[config.mk]
export PLATFORM = ihp-sg13g2
export DESIGN_NAME = fdct4_serial_flat
export DESIGN_NICKNAME = d
export VERILOG_FILES = /design/src/rtl/fdct_pkg.sv /design/src/rtl/fdct4_serial_if.sv /design/src/rtl/fdct4_coef_mac.sv /design/src/rtl/fdct4_serial.sv /design/src/flat_wrapper.sv
export SDC_FILE = /design/constraint.sdc
export NUM_CORES = 1
export LEC_CHECK = 0
export BUFFER_PORTS_ARGS = -buffer_cell sg13g2_buf_1
export CORE_MARGIN = 30
export CORE_UTILIZATION = 50
export CTS_CLUSTER_DIAMETER = 50
export DETAILED_ROUTE_END_ITERATION = 10
export PLACE_DENSITY_LB_ADDON = 0.05
export SYNTH_ARGS = -nofsm -noshare
export SYNTH_HDL_FRONTEND = slang
export SYNTH_SLANG_ARGS = --single-unit
[constraint.sdc]
create_clock -name clk -period 6.2 [get_ports clk]
set_input_delay 0.31 -clock clk [delete_from_list [all_inputs] [get_ports clk]]
set_output_delay 0.31 -clock clk [all_outputs]
set_load 0.01 [all_outputs]
[src/rtl/fdct_pkg.sv]
// Shared constants and FSM state type for the 4-point forward DCT (fdct4_serial).
package fdct_pkg;

    localparam int C64       = 64;
    localparam int C83       = 83;
    localparam int C36       = 36;
    localparam int ACC_W     = 34;
    localparam int DEF_SHIFT = 12;
    localparam int DEF_ADD   = 2048;
    localparam int SAT_MAX   = 32767;
    localparam int SAT_MIN   = -32768;

    typedef enum logic [1:0] {
        LOAD = 2'd0,
        BFLY = 2'd1,
        OUT  = 2'd2
    } state_t;

endpackage

[src/rtl/fdct4_serial_if.sv]
// Sample-in / coefficient-out stream bundle for fdct4_serial; slave is the DCT side.
interface fdct4_serial_if #(
    parameter int DW = 25
) ();

    logic signed [DW-1:0] d_in;
    logic                 in_valid;
    logic                 in_ready;
    logic signed [DW-1:0] d_out;
    logic                 out_valid;
    logic                 out_ready;
    logic [1:0]           out_idx;
    logic                 out_last;

    modport slave (
        input  d_in, in_valid, out_ready,
        output in_ready, d_out, out_valid, out_idx, out_last
    );

    modport master (
        output d_in, in_valid, out_ready,
        input  in_ready, d_out, out_valid, out_idx, out_last
    );

endinterface

[src/rtl/fdct4_coef_mac.sv]
// Combinational coefficient generator: selects y[idx] from the butterfly terms, rounds and shifts.
// Optional signed 16-bit output clamp when FDCT_SAT_EN is defined.
module fdct4_coef_mac
    import fdct_pkg::*;
#(
    parameter int DW    = 25,
    parameter int SHIFT = DEF_SHIFT,
    parameter int ADD   = DEF_ADD
) (
    input  logic [1:0]           i_idx,
    input  logic signed [DW:0]   i_e0,
    input  logic signed [DW:0]   i_e1,
    input  logic signed [DW:0]   i_o0,
    input  logic signed [DW:0]   i_o1,
    output logic signed [DW-1:0] o_coef
);

    localparam logic signed [ACC_W-1:0] K64  = ACC_W'(C64);
    localparam logic signed [ACC_W-1:0] K83  = ACC_W'(C83);
    localparam logic signed [ACC_W-1:0] K36  = ACC_W'(C36);
    localparam logic signed [ACC_W-1:0] KADD = ACC_W'(ADD);

    logic signed [ACC_W-1:0] w_e0;
    logic signed [ACC_W-1:0] w_e1;
    logic signed [ACC_W-1:0] w_o0;
    logic signed [ACC_W-1:0] w_o1;
    logic signed [ACC_W-1:0] w_sum;
    logic signed [ACC_W-1:0] w_rnd;

    assign w_e0 = {{(ACC_W-DW-1){i_e0[DW]}}, i_e0};
    assign w_e1 = {{(ACC_W-DW-1){i_e1[DW]}}, i_e1};
    assign w_o0 = {{(ACC_W-DW-1){i_o0[DW]}}, i_o0};
    assign w_o1 = {{(ACC_W-DW-1){i_o1[DW]}}, i_o1};

    always_comb begin
        w_sum = '0;
        case (i_idx)
            2'd0:    w_sum = K64 * (w_e0 + w_e1);
            2'd1:    w_sum = (K83 * w_o0) + (K36 * w_o1);
            2'd2:    w_sum = K64 * (w_e0 - w_e1);
            default: w_sum = (K36 * w_o0) - (K83 * w_o1);
        endcase
    end

    assign w_rnd = w_sum + KADD;

`ifdef FDCT_SAT_EN
    localparam logic signed [ACC_W-1:0] KMAX = ACC_W'(SAT_MAX);
    localparam logic signed [ACC_W-1:0] KMIN = ACC_W'(SAT_MIN);

    logic signed [ACC_W-1:0] w_shift;
    assign w_shift = w_rnd >>> SHIFT;

    always_comb begin
        o_coef = DW'(w_shift);
        if (w_shift > KMAX) begin
            o_coef = DW'(KMAX);
        end else if (w_shift < KMIN) begin
            o_coef = DW'(KMIN);
        end
    end
`else
    assign o_coef = DW'(w_rnd >>> SHIFT);
`endif

endmodule

[src/rtl/fdct4_serial.sv]
// Serial 4-point HEVC forward DCT: load x0..x3, one butterfly cycle, stream y0..y3 with backpressure.
// Build option: FDCT_SAT_EN clamps each coefficient to signed 16-bit.
module fdct4_serial
    import fdct_pkg::*;
#(
    parameter int DW    = 25,
    parameter int SHIFT = DEF_SHIFT,
    parameter int ADD   = DEF_ADD
) (
    input  logic           clk,
    input  logic           reset,
    fdct4_serial_if.slave  bus
);

    state_t               r_state;
    logic [1:0]           r_cnt;
    logic [1:0]           r_idx;
    logic signed [DW-1:0] r_x [4];
    logic signed [DW:0]   r_e0;
    logic signed [DW:0]   r_e1;
    logic signed [DW:0]   r_o0;
    logic signed [DW:0]   r_o1;
    logic                 r_in_ready;
    logic                 r_out_valid;
    logic signed [DW-1:0] r_d_out;
    logic                 r_out_last;

    logic signed [DW:0]   w_e0;
    logic signed [DW:0]   w_e1;
    logic signed [DW:0]   w_o0;
    logic signed [DW:0]   w_o1;
    logic [1:0]           w_mac_idx;
    logic signed [DW:0]   w_mac_e0;
    logic signed [DW:0]   w_mac_e1;
    logic signed [DW:0]   w_mac_o0;
    logic signed [DW:0]   w_mac_o1;
    logic signed [DW-1:0] w_coef;

    assign w_e0 = {r_x[0][DW-1], r_x[0]} + {r_x[3][DW-1], r_x[3]};
    assign w_e1 = {r_x[1][DW-1], r_x[1]} + {r_x[2][DW-1], r_x[2]};
    assign w_o0 = {r_x[0][DW-1], r_x[0]} - {r_x[3][DW-1], r_x[3]};
    assign w_o1 = {r_x[1][DW-1], r_x[1]} - {r_x[2][DW-1], r_x[2]};

    // y0 is registered on the BFLY edge from the live butterfly; later beats use the stored terms.
    always_comb begin
        w_mac_idx = r_idx + 2'd1;
        w_mac_e0  = r_e0;
        w_mac_e1  = r_e1;
        w_mac_o0  = r_o0;
        w_mac_o1  = r_o1;
        if (r_state == BFLY) begin
            w_mac_idx = 2'd0;
            w_mac_e0  = w_e0;
            w_mac_e1  = w_e1;
            w_mac_o0  = w_o0;
            w_mac_o1  = w_o1;
        end
    end

    fdct4_coef_mac #(
        .DW    (DW),
        .SHIFT (SHIFT),
        .ADD   (ADD)
    ) u_mac (
        .i_idx  (w_mac_idx),
        .i_e0   (w_mac_e0),
        .i_e1   (w_mac_e1),
        .i_o0   (w_mac_o0),
        .i_o1   (w_mac_o1),
        .o_coef (w_coef)
    );

    always_ff @(posedge clk or negedge reset) begin
        if (!reset) begin
            r_state     <= LOAD;
            r_cnt       <= 2'd0;
            r_idx       <= 2'd0;
            for (int i = 0; i < 4; i++) begin
                r_x[i] <= '0;
            end
            r_e0        <= '0;
            r_e1        <= '0;
            r_o0        <= '0;
            r_o1        <= '0;
            r_in_ready  <= 1'b0;
            r_out_valid <= 1'b0;
            r_d_out     <= '0;
            r_out_last  <= 1'b0;
        end else begin
            case (r_state)
                LOAD: begin
                    r_in_ready <= 1'b1;
                    if (bus.in_valid && r_in_ready) begin
                        r_x[r_cnt] <= bus.d_in;
                        r_cnt      <= r_cnt + 2'd1;
                        if (r_cnt == 2'd3) begin
                            r_state    <= BFLY;
                            r_in_ready <= 1'b0;
                        end
                    end
                end
                BFLY: begin
                    r_e0        <= w_e0;
                    r_e1        <= w_e1;
                    r_o0        <= w_o0;
                    r_o1        <= w_o1;
                    r_d_out     <= w_coef;
                    r_idx       <= 2'd0;
                    r_out_last  <= 1'b0;
                    r_out_valid <= 1'b1;
                    r_in_ready  <= 1'b0;
                    r_state     <= OUT;
                end
                OUT: begin
                    if (bus.out_ready) begin
                        if (r_idx == 2'd3) begin
                            r_state     <= LOAD;
                            r_cnt       <= 2'd0;
                            r_idx       <= 2'd0;
                            r_out_valid <= 1'b0;
                            r_d_out     <= '0;
                            r_out_last  <= 1'b0;
                            r_in_ready  <= 1'b1;
                        end else begin
                            r_idx      <= r_idx + 2'd1;
                            r_d_out    <= w_coef;
                            r_out_last <= (r_idx == 2'd2);
                        end
                    end
                end
                default: begin
                    r_state    <= LOAD;
                    r_cnt      <= 2'd0;
                    r_in_ready <= 1'b0;
                end
            endcase
        end
    end

    assign bus.in_ready  = r_in_ready;
    assign bus.out_valid = r_out_valid;
    assign bus.d_out     = r_d_out;
    assign bus.out_idx   = r_idx;
    assign bus.out_last  = r_out_last;

endmodule

[src/flat_wrapper.sv]
// flat-port wrapper written by rule: the top's interface ports become plain ports
module fdct4_serial_flat import fdct_pkg::*;
#(
    parameter int DW    = 25,
    parameter int SHIFT = DEF_SHIFT,
    parameter int ADD   = DEF_ADD
)
  (clk, reset, bus_d_in, bus_in_valid, bus_out_ready, bus_in_ready, bus_d_out, bus_out_valid, bus_out_idx, bus_out_last);
  fdct4_serial_if #(.DW(DW)) bus_i ();
  input  logic clk;
  input  logic reset;
  input wire logic [$bits(bus_i.d_in)-1:0] bus_d_in;
  input wire logic [$bits(bus_i.in_valid)-1:0] bus_in_valid;
  input wire logic [$bits(bus_i.out_ready)-1:0] bus_out_ready;
  output wire logic [$bits(bus_i.in_ready)-1:0] bus_in_ready;
  output wire logic [$bits(bus_i.d_out)-1:0] bus_d_out;
  output wire logic [$bits(bus_i.out_valid)-1:0] bus_out_valid;
  output wire logic [$bits(bus_i.out_idx)-1:0] bus_out_idx;
  output wire logic [$bits(bus_i.out_last)-1:0] bus_out_last;
  assign bus_i.d_in = bus_d_in;
  assign bus_i.in_valid = bus_in_valid;
  assign bus_i.out_ready = bus_out_ready;
  assign bus_in_ready = bus_i.in_ready;
  assign bus_d_out = bus_i.d_out;
  assign bus_out_valid = bus_i.out_valid;
  assign bus_out_idx = bus_i.out_idx;
  assign bus_out_last = bus_i.out_last;
  fdct4_serial #(.DW(DW), .SHIFT(SHIFT), .ADD(ADD)) u_core (.clk(clk), .reset(reset), .bus(bus_i));
endmodule
==> impl_metrics.json, run 1 <==
{
  "status": "completed",
  "ys.warnings.count": 1,
  "vias": 40200,
  "fin_ws_ns": 0.371,
  "hold_path_class": "input pin to register",
  "maxCapViolCount": 0,
  "final_cells": 5852,
  "required_ns": 6.36,
  "gr-total-overflow": 0,
  "root_buffer": "buf_16",
  "finalNetCount": 5839,
  "drive_above_1_share": 0.0603,
  "period_minus_slack_ns": 5.83,
  "drc": 0,
  "drt_iter0_drc": 3034,
  "cp.arrival_ns": 5.98,
  "hold_viol_final": 0,
  "syn-instance-count": 5723,
  "vias_per_cell": 6.87,
  "worstMarginPinSlew_ns": 0.844,
  "clock_path_buffers": 3,
  "syn-cell-area_mm2": 0.0662,
  "end_kind": "register",
  "pre_cts_slack_ns": -0.0960,
  "dr_wl_metal3_um": 65200,
  "path_max_fanout": 8,
  "grt_first_pass_wirelength_um": 255000,
  "use_metal4": 0.00736,
  "placed_cells": 5563,
  "ys_top_cells_by_area": "dfrbpq_1, xnor2_1, o21ai_1, nand2_1, a21oi_1",
  "grt_pass1_vias": 36700,
  "hold_buffers": 0,
  "crit_path_top_delay_cell": "a21o_2",
  "htree_levels": 3,
  "clk_latency_ns": 0.30,
  "port_buffers": 58,
  "synth_cell_types": 41,
  "cts_tree": "built",
  "placedInstanceArea_mm2": 0.0637,
  "grt_start_max_net_pins": 9,
  "area_growth_pct": 4.82,
  "drt-pass1-iter-count": 5,
  "start_util": 0.502,
  "wl_metal4_um": 13500,
  "die-area_mm2": 0.180,
  "fillers": 8192,
  "syn_avg_cell_area_um2": 11.6,
  "wire_per_inst_um": 29.0,
  "cts_buffers": 62,
  "setup_tns_ns": 0,
  "antenna_left": 0,
  "clock-sinks": 235,
  "seq_area_frac_synth": 0.174,
  "fmax_mhz": 172,
  "gp_congestion": 0.474,
  "row_count": 96,
  "dp_hpwl_um": 139000,
  "synth_top_area_frac": 0.174,
  "worst_clock_skew_ns": 0.0206,
  "postLayoutCellArea_mm2": 0.0694,
  "syn-num-nets": 5752,
  "ys.flop_type": "dfrbpq_1",
  "crit_path_frequent_cell": "a221oi_1",
  "antennaDiodeCount": 0,
  "use_metal2": 0.322,
  "core_mm2": 0.132,
  "path_class": "register to register",
  "cts.clk_slew.worst_paths_ns": 0.02,
  "drt-metal2-wl_um": 90800,
  "drt_wl_total_um": 170000,
  "grt_antenna_before_repair": 0,
  "top_usage_layer": "Metal2",
  "synth_top_area_cell": "dfrbpq_1",
  "maxSlewViolCount": 0,
  "critPathMaxStageDelay_ns": 0.26,
  "track_usage": 0.119,
  "relSlewSlack": 0.663,
  "synth_seq_cells": 235,
  "finalCritPeriodShare": 0.940,
  "start_kind": "register",
  "ioPinCount": 59,
  "die_height_um": 424,
  "drv_fanout": 0,
  "die_w_um": 424,
  "nWellTaps": 0,
  "use_metal3": 0.163,
  "final-setup-viol-count": 0
}
final timing paths:
kind,slack [ns],endpoint,from,depth (start not counted)
worst max-delay path,0.37,u_core.bus.d_out[20]$_DFFE_PN0P_,u_core.r_x[75]$_DFFE_PN0P_,36
worst min-delay path,0.21,u_core.r_x[20]$_DFFE_PN0P_,bus_d_in[20],3
worst max register to register,0.37,u_core.bus.d_out[20]$_DFFE_PN0P_,u_core.r_x[75]$_DFFE_PN0P_,36
worst min register to register,0.28,u_core.bus.d_out[1]$_DFFE_PN0P_,u_core.bus.d_out[1]$_DFFE_PN0P_,2
max in group asynchronous,4.35,u_core.r_x[12]$_DFFE_PN0P_,reset,6
min in group asynchronous,0.53,u_core.r_o0[21]$_DFF_PN0_,reset,1
routing by layer:
layer	share of wire	vias to the layer above
Metal1	-	19800
Metal2	0.54	18800
Metal3	0.38	1576
Metal4	0.080	8
Metal5	0.00042	-
critical path: cells and delay by family (launching register included):
family          cells  cell delay (ns)
buf+inv             7             1.04
xor+xnor            3             0.44
simple gates       10             1.28
compound gates     16             2.69
flops               1             0.22
synth_stat cells (154+ instances only):
library cell,count
nand2_1,585
o21ai_1,574
nor2_1,514
buf_1,471
xnor2_1,471
a21oi_1,422
dfrbpq_1,235
nand3_1,214
inv_1,211
nor3_1,178
a221oi_1,175
buf_2,170
a21o_1,167
mux2_1,154
cells by family (layout without fill, tap and decap cells):
family | count (synthesis) | after routing | share of synthesized area
XOR/XNOR | 575 | 575 | 0.126
multiplexers | 154 | 154 | 0.0422
AO/OA/AOI/OAI | 1460 | 1460 | 0.227
flip-flops | 235 | 235 | 0.174
AND/OR/NAND/NOR | 2321 | 2321 | 0.307
buffers and inverters | 978 | 1107 | 0.123
state kept, by name, summed over array words and instances (netlist names):
name,cells
u_core.r_state,2
u_core.bus.out_last,1
u_core.bus.out_valid,1
u_core.r_o0,26
u_core.r_x,100
u_core.r_cnt,2
u_core.bus.in_ready,1
u_core.bus.d_out,22
u_core.bus.out_idx,2
u_core.r_o1,26
u_core.r_e0,26
u_core.r_e1,26
timing repair:
| action | CTS | global route |
|---|---|---|
| resized for setup | 1 | 97 |
| endpoints found under the setup margin | 4 | 7 |
| pin swaps | 3 | 130 |
| setup buffers | 6 | 177 |
cell usage in the layout (no fill, tap or decap), drive strengths merged, types with 50 or more instances in the layout:
master	n
buf	858
nand2	588
o21ai	574
nor2	517
xnor2	471
a21oi	432
inv	249
dfrbpq	235
nand3	214
nor3	184
a221oi	175
a21o	167
mux2	154
and2	151
nand2b	134
a22oi	112
xor2	104
or2	98
nor4	84
nand4	81
nor2b	75
and3	64
or3	50
metrics by stage:
stage	hold WS [ns]	utilization
after floorplan	0.281	-
after global placement	0.272	0.483
after detailed placement	0.275	0.483
after CTS	0.136	0.512
after global routing	0.113	0.526
final	0.215	0.526
final cells by class:
class                      count  area, um^2  area share
sequential                   235       11500       0.166
timing repair buffer         776        6120      0.0882
multi-input combinational   4510       46800       0.674
clock buffer                  82        3480      0.0501
clock inverter                24         210     0.00303
inverter                     225        1300      0.0187
Power of run 1 is not shown: default switching activity piles up to over one toggle a cycle in this logic, so the estimate is an artifact.
==> run 2: changes to the inputs <==
Settings changed: CORE_ASPECT_RATIO set to 2, MAX_ROUTING_LAYER set to Metal4.
==> run 2 against run 1 <==
Die area rose by 1.5%; cell count decreased by 0.87%; routed wire length down 3.7%; critical path depth is 6 higher; clock-buffer cell count fell by 21; sequential cell count unchanged; non-clock buffer count fell by 12.
==> impl_metrics.json, run 2 (synthesized netlist as in run 1, its figures left out) <==
{
  "htree_levels": 3,
  "crit_path_frequent_cell": "buf_2",
  "finalCritPeriodShare": 0.944,
  "gr-total-overflow": 0,
  "postLayoutCellArea_mm2": 0.0683,
  "antennaDiodeCount": 0,
  "crit_family": "compound AO/OA/AOI/OAI gates",
  "path_class": "register to register",
  "drt-pass1-iter-count": 5,
  "grt_antenna_before_repair": 0,
  "cp.buffers_inverters": 10,
  "area_growth_pct": 3.21,
  "gp_congestion": 0.625,
  "hold_depth": 3,
  "ioPinCount": 59,
  "root_buffer": "buf_16",
  "die_w_um": 317,
  "hold_end": "u_core.r_x[38]$_DFFE_PN0P_",
  "regMostFlops": "u_core.r_x",
  "final_cell_mix": "buf_1, nand2_1, o21ai_1",
  "track_usage": 0.156,
  "clock_path_buffers": 3,
  "drive_above_1_share": 0.0521,
  "wire_per_inst_um": 28.2,
  "rrSetupSlack_ns": 0.35,
  "layout_commonest_cell": "buf_1",
  "hold_path_class": "input pin to register",
  "status": "completed",
  "end_kind": "register",
  "final-setup-viol-count": 0,
  "path_max_fanout": 8,
  "relSlewSlack": 0.777,
  "row_count": 136,
  "cts.clk_slew.worst_paths_ns": 0.02,
  "nWellTaps": 0,
  "grt_start_max_net_pins": 9,
  "die_height_um": 575,
  "placedInstanceArea_mm2": 0.0634,
  "cts_tree": "built",
  "grt_pass1_vias": 37400,
  "drt_iter0_drc": 2463,
  "worstMarginPinSlew_ns": 0.560,
  "drt_wl_total_um": 163000,
  "period_minus_slack_ns": 5.85,
  "cp.arrival_ns": 6.03,
  "grt_first_pass_wirelength_um": 248000,
  "maxSlewViolCount": 0,
  "r2r-start": "u_core.r_x[50]$_DFFE_PN0P_",
  "worst_clock_skew_ns": 0.00810,
  "reg2reg_to": "u_core.bus.d_out[20]$_DFFE_PN0P_",
  "dp_hpwl_um": 134000,
  "drc": 0,
  "maxCapViolCount": 0,
  "cts_buffers": 48,
  "fillers": 8190,
  "hold_viol_final": 0,
  "drv_fanout": 0,
  "antenna_left": 0,
  "die-area_mm2": 0.182,
  "vias_per_cell": 6.79,
  "finalNetCount": 5813,
  "start_kind": "register",
  "required_ns": 6.37,
  "core_mm2": 0.132,
  "critPathMaxStageDelay_ns": 0.30,
  "hold_buffers": 0,
  "vias": 39400,
  "port_buffers": 58,
  "fmax_mhz": 171,
  "start_util": 0.502,
  "clk_latency_ns": 0.30,
  "crit_path_top_delay_cell": "or4_2",
  "hold_start": "bus_d_in[13]",
  "largest_reg_flops": 100,
  "clock-sinks": 235,
  "rr_worst_depth": 42
}
==> run 2: stage by stage <==
stage,setup slack [ns],utilization,TNS (ns),hold WS [ns],cells
after floorplan,0.904,-,0,0.281,5723
after global placement,0.0805,0.480,0,0.271,5522
after detailed placement,-0.0560,0.480,-0.101,0.274,5522
after CTS,0.000309,0.502,0,0.115,5593
after global routing,-0.0317,0.518,-0.0449,0.118,5801
final,0.346,0.518,0,0.212,5801
==> run 2: layout make-up <==
type	instances	area, um^2	share of cell area
inverter	225	1290	0.0189
clock inverter	6	52.6	0.000770
timing repair buffer	764	5950	0.0870
clock buffer	61	2720	0.0399
sequential	235	11500	0.168
multi-input combinational	4510	46800	0.685
==> run 2: what timing repair did <==
item,CTS,global route
setup buffers,4,208
endpoints found under the setup margin,3,10
gates resized for setup,1,101
cloned,0,0
pin swaps,5,145
==> run 2: worst max-delay path by stage <==
stage                                              from                                to  slack, ns  cells after the start
final                        u_core.r_x[50]$_DFFE_PN0P_  u_core.bus.d_out[20]$_DFFE_PN0P_       0.35                     42
after CTS                    u_core.r_x[50]$_DFFE_PN0P_  u_core.bus.d_out[20]$_DFFE_PN0P_     0.0003                     35
after detailed placement     u_core.r_x[50]$_DFFE_PN0P_  u_core.bus.d_out[20]$_DFFE_PN0P_      -0.06                     38
after global placement    u_core.r_state[1]$_DFFE_PN0P_  u_core.bus.d_out[20]$_DFFE_PN0P_       0.08                     35
after global routing         u_core.r_x[37]$_DFFE_PN0P_  u_core.bus.d_out[20]$_DFFE_PN0P_      -0.03                     35
after floorplan              u_core.r_x[50]$_DFFE_PN0P_  u_core.bus.d_out[20]$_DFFE_PN0P_       0.90                     48
==> run 2: routing by layer <==
| metal | wire [um] | vias to the layer above | share of wire | track usage |
|---|---|---|---|---|
| Metal1 | - | 19800 | - | - |
| Metal2 | 81700 | 18300 | 0.50 | 0.279 |
| Metal3 | 72600 | 1385 | 0.44 | 0.180 |
| Metal4 | 9120 | 0 | 0.056 | 0.00349 |
| Metal5 | 0 | - | 0 | - |
==> run 2: tightest hold or removal path: cells and delay by family <==
kind | cells | cell delay [ns]
AND/OR/NAND/NOR | 1 | 0.04
AO/OA/AOI/OAI | 1 | 0.04
buffers and inverters | 1 | 0.08
Power of run 2 is left out for the same reason.
==> run 3: changes to the inputs <==
Settings changed: CORE_UTILIZATION 50 to 35.
==> run 3 against run 2 <==
Via count up 9.7%; worst hold slack worse by 0.011 ns; non-clock buffer count up 468; critical path type unchanged; critical endpoint unchanged.
==> impl_metrics.json, run 3 (synthesized netlist as in run 1, its figures left out) <==
{
  "status": "completed",
  "clock-sinks": 235,
  "fmax_mhz": 165,
  "rrSetupSlack_ns": 0.14,
  "die_height_um": 675,
  "final_cell_mix": "buf_1, nand2_1, o21ai_1",
  "finalNetCount": 6288,
  "maxCapViolCount": 0,
  "drive_above_1_share": 0.0771,
  "drt-metal2-wl_um": 132000,
  "wire_per_inst_um": 34.6,
  "path_class": "register to register",
  "port_buffers": 58,
  "worstMarginPinSlew_ns": 0.875,
  "drt_wl_total_um": 218000,
  "crit_path_frequent_cell": "buf_1",
  "final_cells": 6291,
  "worst_clock_skew_ns": 0.0278,
  "cts.clk_slew.worst_paths_ns": 0.02,
  "fillers": 12900,
  "track_usage": 0.151,
  "grt_pass1_vias": 38000,
  "largest_reg_flops": 100,
  "vias": 43200,
  "htree_levels": 3,
  "required_ns": 6.39,
  "wl_metal4_um": 23200,
  "drt_iter0_drc": 3892,
  "fin_util": 0.388,
  "vias_per_cell": 6.87,
  "gp_congestion": 0.609,
  "drt-pass1-iter-count": 5,
  "regMostFlops": "u_core.r_x",
  "hold_depth": 3,
  "grt_antenna_before_repair": 4,
  "start_util": 0.352,
  "ioPinCount": 59,
  "core_mm2": 0.188,
  "hold_end": "u_core.r_x[68]$_DFFE_PN0P_",
  "critPathMaxStageDelay_ns": 0.20,
  "grt_first_pass_wirelength_um": 305000,
  "antenna_left": 0,
  "placed_cells": 5974,
  "final-setup-viol-count": 0,
  "grt_start_max_net_pins": 9,
  "rsz0062_at_grt": "yes",
  "gr-total-overflow": 0,
  "path_max_fanout": 7,
  "crit_path_top_delay_cell": "dfrbpq_2",
  "die_w_um": 368,
  "nWellTaps": 0,
  "r2r-start": "u_core.r_x[51]$_DFFE_PN0P_",
  "hold_viol_final": 0,
  "start_kind": "register",
  "finalCritPeriodShare": 0.977,
  "drc": 0,
  "period_minus_slack_ns": 6.06,
  "clk_latency_ns": 0.32,
  "clock_path_buffers": 3,
  "area_growth_pct": 10.3,
  "rr_worst_depth": 54,
  "cp.arrival_ns": 6.25,
  "cts_buffers": 55,
  "dr_wl_metal3_um": 62100,
  "dp_hpwl_um": 184000,
  "hold_path_class": "input pin to register",
  "reg2reg_to": "u_core.bus.d_out[20]$_DFFE_PN0P_",
  "cts_tree": "built",
  "root_buffer": "buf_16",
  "die-area_mm2": 0.248,
  "relSlewSlack": 0.651,
  "drv_fanout": 0,
  "end_kind": "register",
  "layout_commonest_cell": "buf_1",
  "maxSlewViolCount": 0,
  "row_count": 162,
  "hold_start": "bus_d_in[18]"
}
-- run 3: per-layer routing --
layer,share of wire,up-vias,global-route usage
Metal5,0,-,-
Metal4,0.11,0,0.0161
Metal3,0.29,2139,0.109
Metal2,0.61,20300,0.339
Metal1,-,20700,-
-- run 3: final cells by class --
class | count | area [um^2] | area share
Sequential cell | 235 | 11500 | 0.158
Timing Repair Buffer | 1232 | 10200 | 0.140
Inverter | 225 | 1310 | 0.0180
Antenna cell | 1 | 5.44 | 0.0000745
Clock buffer | 66 | 2840 | 0.0389
Clock inverter | 22 | 192 | 0.00263
Multi-Input combinational cell | 4510 | 46900 | 0.643
-- run 3: how the worst max path moves through the flow --
stage	startpoint	endpoint	slack, ns
detailed placement	u_core.r_x[54]$_DFFE_PN0P_	u_core.bus.d_out[19]$_DFFE_PN0P_	-0.34
global route	u_core.r_x[51]$_DFFE_PN0P_	u_core.bus.d_out[23]$_DFFE_PN0P_	-0.40
global placement	u_core.r_x[34]$_DFFE_PN0P_	u_core.bus.d_out[19]$_DFFE_PN0P_	-0.31
finish	u_core.r_x[51]$_DFFE_PN0P_	u_core.bus.d_out[20]$_DFFE_PN0P_	0.14
floorplan	u_core.r_x[50]$_DFFE_PN0P_	u_core.bus.d_out[20]$_DFFE_PN0P_	0.90
CTS	u_core.r_x[34]$_DFFE_PN0P_	u_core.bus.d_out[20]$_DFFE_PN0P_	0.001
-- run 3: stage by stage --
step           hold WS [ns]  TNS [ns]  instance area [um^2]  setup slack, ns
5_1_grt              0.0402     -1.39                 73000           -0.404
6_report              0.201         0                 73000            0.141
4_1_cts               0.105         0                 71100          0.00120
3_5_place_dp          0.276     -1.18                 67400           -0.340
2_1_floorplan         0.281         0                 66200            0.904
3_3_place_gp          0.280     -1.04                 67400           -0.309
-- run 3: worst max-delay path: cells and delay by family (launching register included) --
kind | cells | cell delay, ns
AOI/OAI and AO/OA | 12 | 1.31
xor gates and xnor gates | 2 | 0.30
and+or+nand+nor | 18 | 2.17
buffers and inverters | 22 | 1.98
DFF | 1 | 0.20
-- run 3: what timing repair did --
action	CTS	global route
setup buffers	65	165
pin swaps	42	147
hold endpoints to repair	0	0
resized for setup	32	171
hold buffers	0	0
setup endpoints to repair	4	8
Power of run 3 is left out for the same reason.
